<file path="src/rtl/vga_pkg.sv">
// Shared VGA types: screen-select state and game-flow defaults used by the
// screen-selection stage and the game flow controller.
package vga_pkg;

    typedef enum logic [1:0] {
        START    = 2'd0,
        GAME     = 2'd1,
        PLAYER_1 = 2'd2,
        PLAYER_2 = 2'd3
    } state;

    localparam int unsigned WIN_POINTS_DEF  = 10;
    localparam int unsigned HOLD_CYCLES_DEF = 325_000_000;
    localparam int unsigned HOLD_CNT_W_DEF  = 29;
    localparam logic [3:0]  TALLY_MAX       = 4'hF;

    function automatic logic [3:0] sat_inc4(input logic [3:0] v);
        return (v == TALLY_MAX) ? v : v + 4'd1;
    endfunction

endpackage

</file>
<file path="src/rtl/edge_detect.sv">
// Rising-edge pulse generator; the delayed sample resets to RST_VAL so a
// level held high through reset can be masked.
module edge_detect #(
    parameter logic RST_VAL = 1'b0
) (
    input  logic clk,
    input  logic rst,
    input  logic sig,
    output logic pulse
);

    logic sig_q;

    always_ff @(posedge clk) begin
        if (rst) begin
            sig_q <= RST_VAL;
        end else begin
            sig_q <= sig;
        end
    end

    assign pulse = sig & ~sig_q;

endmodule

</file>
<file path="src/rtl/game_state_ctrl.sv">
// Game flow controller: START -> GAME -> winner screen -> START, with a
// one-cycle game-clear strobe and saturating per-player match tallies.
module game_state_ctrl
    import vga_pkg::*;
#(
    parameter int unsigned WIN_POINTS  = WIN_POINTS_DEF,
    parameter int unsigned HOLD_CYCLES = HOLD_CYCLES_DEF,
    parameter int unsigned CNT_W       = HOLD_CNT_W_DEF
) (
    input  logic       clk,
    input  logic       rst,
    input  logic       start_btn,
    input  logic [3:0] points_p1,
    input  logic [3:0] points_p2,
    output state       screen,
    output logic       game_clr,
    output logic       in_game,
    output logic [3:0] wins_p1,
    output logic [3:0] wins_p2
);

    localparam logic [3:0]       WIN_THR   = 4'(WIN_POINTS);
    localparam logic [CNT_W-1:0] HOLD_LAST = CNT_W'(HOLD_CYCLES - 1);

    logic             start_edge;
    state             state_q, state_d;
    logic             game_clr_q, game_clr_d;
    logic             in_game_q, in_game_d;
    logic [3:0]       wins_p1_q, wins_p1_d;
    logic [3:0]       wins_p2_q, wins_p2_d;
    logic [CNT_W-1:0] hold_cnt_q, hold_cnt_d;

    // Delayed sample resets high so a button held through reset is not a press.
    edge_detect #(
        .RST_VAL (1'b1)
    ) u_start_edge (
        .clk   (clk),
        .rst   (rst),
        .sig   (start_btn),
        .pulse (start_edge)
    );

    always_ff @(posedge clk) begin
        if (rst) begin
            state_q    <= START;
            game_clr_q <= 1'b0;
            in_game_q  <= 1'b0;
            wins_p1_q  <= '0;
            wins_p2_q  <= '0;
            hold_cnt_q <= '0;
        end else begin
            state_q    <= state_d;
            game_clr_q <= game_clr_d;
            in_game_q  <= in_game_d;
            wins_p1_q  <= wins_p1_d;
            wins_p2_q  <= wins_p2_d;
            hold_cnt_q <= hold_cnt_d;
        end
    end

    always_comb begin
        state_d    = state_q;
        game_clr_d = 1'b0;
        wins_p1_d  = wins_p1_q;
        wins_p2_d  = wins_p2_q;
        hold_cnt_d = '0;

        unique case (state_q)
            START: begin
                if (start_edge) begin
                    state_d    = GAME;
                    game_clr_d = 1'b1;
                end
            end
            GAME: begin
                // Player 1 wins a tie on the same cycle.
                if (points_p1 >= WIN_THR) begin
                    state_d   = PLAYER_1;
                    wins_p1_d = sat_inc4(wins_p1_q);
                end else if (points_p2 >= WIN_THR) begin
                    state_d   = PLAYER_2;
                    wins_p2_d = sat_inc4(wins_p2_q);
                end
            end
            PLAYER_1, PLAYER_2: begin
                if (start_edge || (hold_cnt_q == HOLD_LAST)) begin
                    state_d = START;
                end else begin
                    hold_cnt_d = hold_cnt_q + CNT_W'(1);
                end
            end
            default: begin
                state_d = START;
            end
        endcase

        in_game_d = (state_d == GAME);
    end

    assign screen   = state_q;
    assign game_clr = game_clr_q;
    assign in_game  = in_game_q;
    assign wins_p1  = wins_p1_q;
    assign wins_p2  = wins_p2_q;

endmodule

</file>
<file path="config.mk">
export PLATFORM = ihp-sg13g2
export DESIGN_NAME = game_state_ctrl
export DESIGN_NICKNAME = d
export VERILOG_FILES = /design/src/rtl/vga_pkg.sv /design/src/rtl/edge_detect.sv /design/src/rtl/game_state_ctrl.sv
export SDC_FILE = /design/constraint.sdc
export NUM_CORES = 1
export LEC_CHECK = 0
export BUFFER_PORTS_ARGS = -buffer_cell sg13g2_buf_2
export CAP_MARGIN = 20
export CORE_ASPECT_RATIO = 1.4
export CORE_UTILIZATION = 35
export DETAILED_ROUTE_END_ITERATION = 8
export GPL_TIMING_DRIVEN = 0
export PLACE_DENSITY = 0.64
export SYNTH_ARGS = -nofsm -noshare
export SYNTH_HDL_FRONTEND = slang
export SYNTH_SLANG_ARGS = --single-unit
</file>
<file path="constraint.sdc">
create_clock -name clk -period 2.3 [get_ports clk]
set_input_delay 0.115 -clock clk [delete_from_list [all_inputs] [get_ports clk]]
set_output_delay 0.115 -clock clk [all_outputs]
set_load 0.01 [all_outputs]
</file>
==> results.txt, run 1 <==
Row Count - 34
Die Wd - 128 µm
CTS tree - done
LEAKAGE - 447 nW
Final non-filler cell total - 336
Post-synthesis register bit count - 42
Post-synth cell types - 31
Clock power share - 0.239
# port buffers - 20
Crit path kind - flop to flop
H-tree depth - 3
Metal3 WL post-DR - 2940 µm
Fin util - 0.417
GRT Total Usage - 0.0505
GP Congestion - 0.437
Tap cells - 0
Seq pwr share - 0.736
Wire per inst - 22.2 µm
Critical path arrival - 1.70 ns
Post-CTS sizing - 0
Top delay family on crit path - buffers and inverters
Vias in the first global route - 2019
Via count - 1983
Endpoints failing hold - 0
CP max FO - 8
Area of the core - 12000 µm²
Vias/cell - 5.90
Initial Utilization - 0.357
Post-synth top flop - dfrbpq_1
Total wire length - 7440 µm
Total Die Area - 21300 µm²
Max-fanout violation count - 0
P_sw - 0.195 mW
Post-synth top cells - 42 x dfrbpq_1, 25 x nor3_1, 16 x nand2_1, 14 x nand3_1, 14 x o21ai_1
Buf/Inv on CP - 5
Maximum VDD drop - 1710 µV
Crit path capture type - flop
Final Skew - 0.00491 ns
Warning count from the yosys run - 1
Metal2 WL - 4410 µm
Total gr overflow - 0
Switching power share of the total - 0.145
Final Max Tran Viols - 0
Initial antenna violation count - 0
Crit-path cells - and3_1, buf_2, buf_1, and4_1, and3_1, buf_2, buf_2, buf_1, nor3_1
Clk slew on worst S/H paths - 0.05 ns
Synthesized area - 4270 µm²
Largest net degree at the start of global routing - 9
Slowest stage delay, CP - 0.25 ns
Worst Setup Start Kind - flop
Total CTS buffers - 9
Largest area contributor in the synthesized netlist - dfrbpq_1
Combinational group share of total power - 0.025
First-pass GRT wire length - 12100 µm
Layout cell share with drive strength beyond 1 - 0.128
Power Internal - 1.15 mW
Max frequency - 0.631 GHz
# clock sinks - 42
R2r setup slk - 0.71 ns
Max Root-Sink Buffers - 2
Max-cap viol count - 0
Slew @ Worst Pin - 0.381 ns
Worst min path class - input port to flop
Crit share post-route - 0.689
Synthesized instance count - 250
Required time of the critical path - 2.41 ns
Layout area overhead - 16.7%
Setup tns final - 0 ns
PD cells - 271 nW/µm²
Final setup viols - 0
Status - finished clean
Ant diodes - 0
Register area share after synthesis - 0.482
Top cells by area, synth - dfrbpq_1 48%, nor3_1 5.3%, a221oi_1 4.4%
DR iter-0 viols - 172
DRC - 0
Metal4 wire len - 94 µm
Pre-Repair DR Iteration Count - 4
Post-route ant nets - 0
CTS Hold Bufs - 0
Placed Instances - 321
Post-DP HPWL - 5730 µm
# IOs - 23
Most common cell in the synthesized netlist - dfrbpq_1
CP max stage cell - dfrbpq_1
Critical path's most frequent cell - buf_2
Worst skew pair latency - 0.23 ns
Die height - 166 µm
Minimum clock period after layout - 1.59 ns
Avg Inst Size Synth - 17.1 µm²
Setup Buffers After CTS - 0
NumNets Final - 343
Post-synth top area share - 0.482
Relative slew slack - 0.848
RSZ-0062 raised after global routing - no
Clock Root Buffer - buf_4
power groups by stage:
stage | logic (mW) | registers [mW] | clock network (mW)
after floorplan | 0.0190 | 1.01 | 0
after global placement | 0.0311 | 1.01 | 0
after detailed placement | 0.0327 | 1.01 | 0
after CTS | 0.0328 | 0.992 | 0.341
after global routing | 0.0385 | 0.992 | 0.369
final | 0.0334 | 0.993 | 0.323
kinds of logic after synthesis:
logic type             share of synthesized area
AO/OA/AOI/OAI                             0.0947
XOR/XNOR                                  0.0476
buffers and inverters                     0.0493
flip-flops                                 0.482
multiplexers                              0.0127
other                                    0.00170
AND/OR/NAND/NOR                            0.313
layer usage:
metal | share of wire | global-route usage | vias to the layer above
Metal1 | - | - | 1084
Metal2 | 0.59 | 0.136 | 877
Metal3 | 0.39 | 0.0718 | 22
Metal4 | 0.013 | 0 | 0
Metal5 | 0 | 0 | -
state kept, by name, summed over array words and instances, names as in the netlist:
register,flops
hold_cnt_q,29
game_clr,1
screen,2
in_game,1
wins_p2,4
wins_p1,4
u_start_edge.sig_q,1
path summary, 6_finish.rpt:
check                        to  cells after the start      startpoint
max              hold_cnt_q[16]                      9  hold_cnt_q[16]
min          u_start_edge.sig_q                      2       start_btn
max reg2reg      hold_cnt_q[16]                      9  hold_cnt_q[16]
min reg2reg      hold_cnt_q[20]                      2  hold_cnt_q[20]
per-stage QoR:
step / instance area, µm² / setup WS (ns) / power, mW / hold WS (ns)
3_5_place_dp: 4820 / 0.729 / 1.04 / 0.312
6_report: 4990 / 0.714 / 1.35 / 0.0752
2_1_floorplan: 4570 / 1.11 / 1.03 / 0.224
3_3_place_gp: 4750 / 0.931 / 1.04 / 0.309
5_1_grt: 4990 / 0.575 / 1.40 / 0.0496
4_1_cts: 4990 / 0.715 / 1.37 / 0.0629
cell usage in the layout, fill, tap and decap left out:
master | synthesis | routed
a21o_1 | 2 | 2
a21oi_1 | 7 | 7
a221oi_1 | 13 | 13
and2_1 | 6 | 6
and3_1 | 4 | 4
and4_1 | 9 | 9
buf_1 | 7 | 17
buf_16 | 1 | 1
buf_2 | 3 | 23
buf_4 | 3 | 12
dfrbpq_1 | 42 | 42
inv_1 | 8 | 14
mux2_1 | 3 | 3
nand2_1 | 16 | 16
nand2b_1 | 5 | 5
nand3_1 | 14 | 14
nand3b_1 | 6 | 6
nand4_1 | 12 | 12
nor2_1 | 9 | 9
nor2b_1 | 5 | 5
nor3_1 | 25 | 25
nor4_1 | 7 | 7
nor4_2 | 1 | 1
o21ai_1 | 14 | 14
or2_1 | 3 | 3
or3_1 | 2 | 2
or3_2 | 6 | 6
or4_1 | 2 | 2
tiehi | 1 | 42
xnor2_1 | 9 | 9
xor2_1 | 5 | 5
layout make-up:
| type | count | area (µm²) |
|---|---|---|
| plain buffers | 14 | 167 |
| clock buffers | 9 | 131 |
| clock inverters | 6 | 32.7 |
| fillers | 762 | 6980 |
| inverters | 8 | 43.5 |
| multi-input cells | 185 | 2000 |
| flip-flops and latches | 42 | 2060 |
| tie cells | 42 | 305 |
| repair buffers | 30 | 254 |
(Power assumes the default switching activity.)
==> inputs of run 2 (changes only) <==
--- a/config.mk
+++ b/config.mk
@@ -11,7 +11,7 @@
 export CORE_UTILIZATION = 35
 export DETAILED_ROUTE_END_ITERATION = 8
 export GPL_TIMING_DRIVEN = 0
-export PLACE_DENSITY = 0.64
+export PLACE_DENSITY = 0.66
 export SYNTH_ARGS = -nofsm -noshare
 export SYNTH_HDL_FRONTEND = slang
 export SYNTH_SLANG_ARGS = --single-unit
==> constraint.sdc (replaced) <==
create_clock -name clk -period 1.3 [get_ports clk]
set_input_delay 0.065 -clock clk [delete_from_list [all_inputs] [get_ports clk]]
set_output_delay 0.065 -clock clk [all_outputs]
set_load 0.01 [all_outputs]
==> results.txt, run 2 (synthesis gave the netlist of run 1 again) <==
Crit path kind - flop to flop
Metal3 WL post-DR - 2940 µm
Commonest non-fill, non-tap cells in the layout - 42 x tiehi, 31 x buf_1, 30 x buf_2
Required time of the critical path - 1.39 ns
Metal4 wire len - 381 µm
NumNets Final - 371
Max-fanout violation count - 0
Final non-filler cell total - 364
GP Congestion - 0.436
Max-cap viol count - 0
Vias in the first global route - 2036
RSZ-0062 raised after global routing - yes
Final Skew - 0.00399 ns
Tap cells - 0
Minimum clock period after layout - 1.29 ns
Slew @ Worst Pin - 0.325 ns
Crit path capture type - flop
Endpoints failing hold - 0
CTS tree - done
Final Max Tran Viols - 0
Fin Hold WS - 0.0261 ns
Layout area overhead - 25.9%
CTS Hold Bufs - 0
Row Count - 34
GRT Total Usage - 0.0518
Area of the core - 12000 µm²
Vias/cell - 5.96
Layout cell share with drive strength beyond 1 - 0.220
Largest net degree at the start of global routing - 9
Initial Utilization - 0.357
Metal2 WL - 4560 µm
Pre-Repair DR Iteration Count - 4
CP max FO - 8
# clock sinks - 42
PD cells - 445 nW/µm²
Total Die Area - 21300 µm²
Max Root-Sink Buffers - 2
Relative slew slack - 0.870
Clk slew on worst S/H paths - 0.05 ns
Final setup viols - 0
Clock Root Buffer - buf_4
Fin util - 0.450
Die height - 166 µm
Worst skew pair latency - 0.23 ns
Total CTS buffers - 9
Initial antenna violation count - 0
Post-route ant nets - 0
LEAKAGE - 427 nW
Ant diodes - 0
Worst min path class - input port to flop
Placed Instances - 321
Critical path arrival - 1.38 ns
Total wire length - 7900 µm
Status - finished clean
Maximum VDD drop - 3280 µV
Via count - 2168
# IOs - 23
Total gr overflow - 0
First-pass GRT wire length - 12500 µm
Worst Setup Start Kind - flop
Die Wd - 128 µm
Wire per inst - 21.7 µm
Top reg by flops - hold_cnt_q
# port buffers - 20
Post-DP HPWL - 5670 µm
Crit share post-route - 0.991
Max frequency - 0.776 GHz
H-tree depth - 3
DRC - 0
DR iter-0 viols - 199
Commonest non-fill, non-tap cell in the layout - tiehi
Layout fillers - 753
Max reg flops - 29
## run 2: final cells by class
type / instances / area (µm²) / share of cell area
clock inverters: 6 / 32.7 / 0.00607
multi-input cells: 185 / 2030 / 0.377
tie cells: 42 / 305 / 0.0566
flip-flops and latches: 42 / 2090 / 0.388
clock buffers: 9 / 131 / 0.0243
plain buffers: 14 / 209 / 0.0388
repair buffers: 58 / 546 / 0.101
inverters: 8 / 43.5 / 0.00809
## run 2: worst paths after layout
| path | cells after the start | slack, ns | startpoint | endpoint |
|---|---|---|---|---|
| max | 7 | 0.01 | hold_cnt_q[15] | hold_cnt_q[18] |
| min reg2reg | 1 | 0.31 | screen[1] | game_clr |
| min | 2 | 0.03 | start_btn | u_start_edge.sig_q |
| max reg2reg | 7 | 0.01 | hold_cnt_q[15] | hold_cnt_q[18] |
## run 2: metrics by stage
stage	power [mW]	setup WS [ns]	instance area (µm²)	setup TNS, ns
after CTS	2.42	0.000818	5170	0
after global routing	2.48	-0.0668	5380	-0.523
final	2.39	0.0117	5380	0
after detailed placement	1.84	-0.247	4820	-3.48
after floorplan	1.81	0.106	4570	0
after global placement	1.83	-0.0799	4750	-0.293
## run 2: report_power, final
group | switching (mW) | internal [mW]
registers | 0.00512 | 1.75
clock network | 0.305 | 0.268
logic | 0.0384 | 0.0231
## run 2: worst max-delay path: stages (launching register included)
cell      delay (ns)
dfrbpq_1        0.23
nand4_1         0.16
or4_1           0.26
buf_8           0.10
buf_16          0.07
buf_16          0.07
or3_1           0.12
a221oi_1        0.13
## run 2: timing repair
| action | in CTS | in global routing |
|---|---|---|
| setup buffers | 12 | 16 |
| pin swaps | 9 | 11 |
| setup endpoints to repair | 21 | 19 |
| resized for setup | 30 | 17 |
## run 2: routing by layer
layer	part of all wire	up-vias	track usage
Metal1	-	1154	-
Metal2	0.58	958	0.149
Metal3	0.37	53	0.0640
Metal4	0.048	3	0.00252
Metal5	0.0027	-	0
==> inputs of run 3 (changes only) <==
--- a/config.mk
+++ b/config.mk
@@ -12,6 +12,7 @@
 export DETAILED_ROUTE_END_ITERATION = 8
 export GPL_TIMING_DRIVEN = 0
 export PLACE_DENSITY = 0.66
+export REMOVE_ABC_BUFFERS = 1
 export SYNTH_ARGS = -nofsm -noshare
 export SYNTH_HDL_FRONTEND = slang
 export SYNTH_SLANG_ARGS = --single-unit
==> results.txt, run 3 (synthesis gave the netlist of run 1 again) <==
Status - finished clean
Layout cell share with drive strength beyond 1 - 0.192
Pre-Repair DR Iteration Count - 4
LEAKAGE - 438 nW
Layout area overhead - 21.5%
# port buffers - 20
Crit path kind - flop to flop
Final Skew - 0.00538 ns
Wire per inst - 22.7 µm
Max reg flops - 29
Endpoints failing hold - 0
Setup tns final - 0 ns
PD cells - 460 nW/µm²
Slew @ Worst Pin - 0.320 ns
Total Die Area - 21300 µm²
Final Max Tran Viols - 0
Area of the core - 12000 µm²
Clock Root Buffer - buf_4
Maximum VDD drop - 3520 µV
Tap cells - 0
GP Congestion - 0.436
Via count - 2153
Vias/cell - 6.08
Crit path capture type - flop
Critical path arrival - 1.39 ns
Initial Utilization - 0.357
Row Count - 34
Max frequency - 0.771 GHz
Worst skew pair latency - 0.23 ns
Final setup viols - 0
Post-DP HPWL - 5470 µm
CP max FO - 5
CTS tree - done
Fin Hold WS - 0.0249 ns
Worst Setup Start Kind - flop
Pwr Total - 2.39 mW
Initial antenna violation count - 0
RSZ-0062 raised after global routing - yes
Die height - 166 µm
Die Wd - 128 µm
Ant diodes - 0
Largest net degree at the start of global routing - 9
Total wire length - 8040 µm
Max Root-Sink Buffers - 2
Required time of the critical path - 1.39 ns
Clk slew on worst S/H paths - 0.04 ns
# clock sinks - 42
Total CTS buffers - 9
Crit share post-route - 0.998
Commonest non-fill, non-tap cells in the layout - 42 x tiehi, 30 x dfrbpq_1, 28 x buf_1
GRT Total Usage - 0.0521
H-tree depth - 3
First-pass GRT wire length - 12600 µm
Commonest non-fill, non-tap cell in the layout - tiehi
DR iter-0 viols - 172
# IOs - 23
Final setup margin - 0.00229 ns
Top reg by flops - hold_cnt_q
Pre-CTS setup slack - -0.381 ns
DRC - 0
Post-route ant nets - 0
Total gr overflow - 0
Max-fanout violation count - 0
Vias in the first global route - 2074
Worst min path class - input port to flop
NumNets Final - 361
Minimum clock period after layout - 1.30 ns
Relative slew slack - 0.872
Max-cap viol count - 0
run 3: changes by cell type in the layout (fill, tap and decap cells not counted):
cell      before  now
dfrbpq_1      25   30
nor3_1        22   23
dfrbpq_2      17   12
nor3_2         3    2
and3_1         4    3
buf_8          4    3
buf_1         31   28
buf_16         2    0
and3_2         0    1
buf_2         30   26
run 3: what timing repair did:
action                                  CTS  global route
hold buffers                              0             0
setup buffers                            10            19
pin swaps                                 7            22
gates resized for setup                  12            23
endpoints found under the setup margin   27            24
run 3: worst max-delay path: stages (launching register included):
cell	delay, ns
dfrbpq_2	0.20
nand4_1	0.15
buf_2	0.12
or4_1	0.29
buf_8	0.11
or3_2	0.16
a221oi_1	0.12
run 3: worst paths after layout:
| path | startpoint | endpoint | slack [ns] | depth (start not counted) |
|---|---|---|---|---|
| worst min-delay path | start_btn | u_start_edge.sig_q | 0.02 | 2 |
| worst max register to register | hold_cnt_q[0] | hold_cnt_q[23] | 0.002 | 6 |
| worst min register to register | wins_p1[3] | wins_p1[0] | 0.33 | 2 |
| worst max-delay path | hold_cnt_q[0] | hold_cnt_q[23] | 0.002 | 6 |
run 3: power breakdown:
group / switching (mW) / internal [mW]
sequential: 0.00484 / 1.75
combinational: 0.0389 / 0.0227
clock: 0.301 / 0.268
total: 0.344 / 2.04
run 3: per-layer routing:
metal	share of wire	wire length [µm]	global-route usage
Metal2	0.58	4690	0.146
Metal3	0.36	2920	0.0665
Metal4	0.053	423	0.00400
Metal5	0	0	0
run 3: layout make-up:
cell class,count,area [µm²]
fillers,749,6770
flip-flops and latches,42,2080
multi-input cells,185,2020
repair buffers,62,582
tie cells,42,305
clock buffers,9,131
inverters,8,43.5
clock inverters,6,32.7
run 3: through the flow:
stage / util / instances / area [µm²]
after global routing: 0.434 / 354 / 5190
after detailed placement: 0.392 / 312 / 4690
after CTS: 0.413 / 335 / 4950
after global placement: 0.383 / 297 / 4580
final: 0.434 / 354 / 5190
after floorplan: - / 277 / 4400
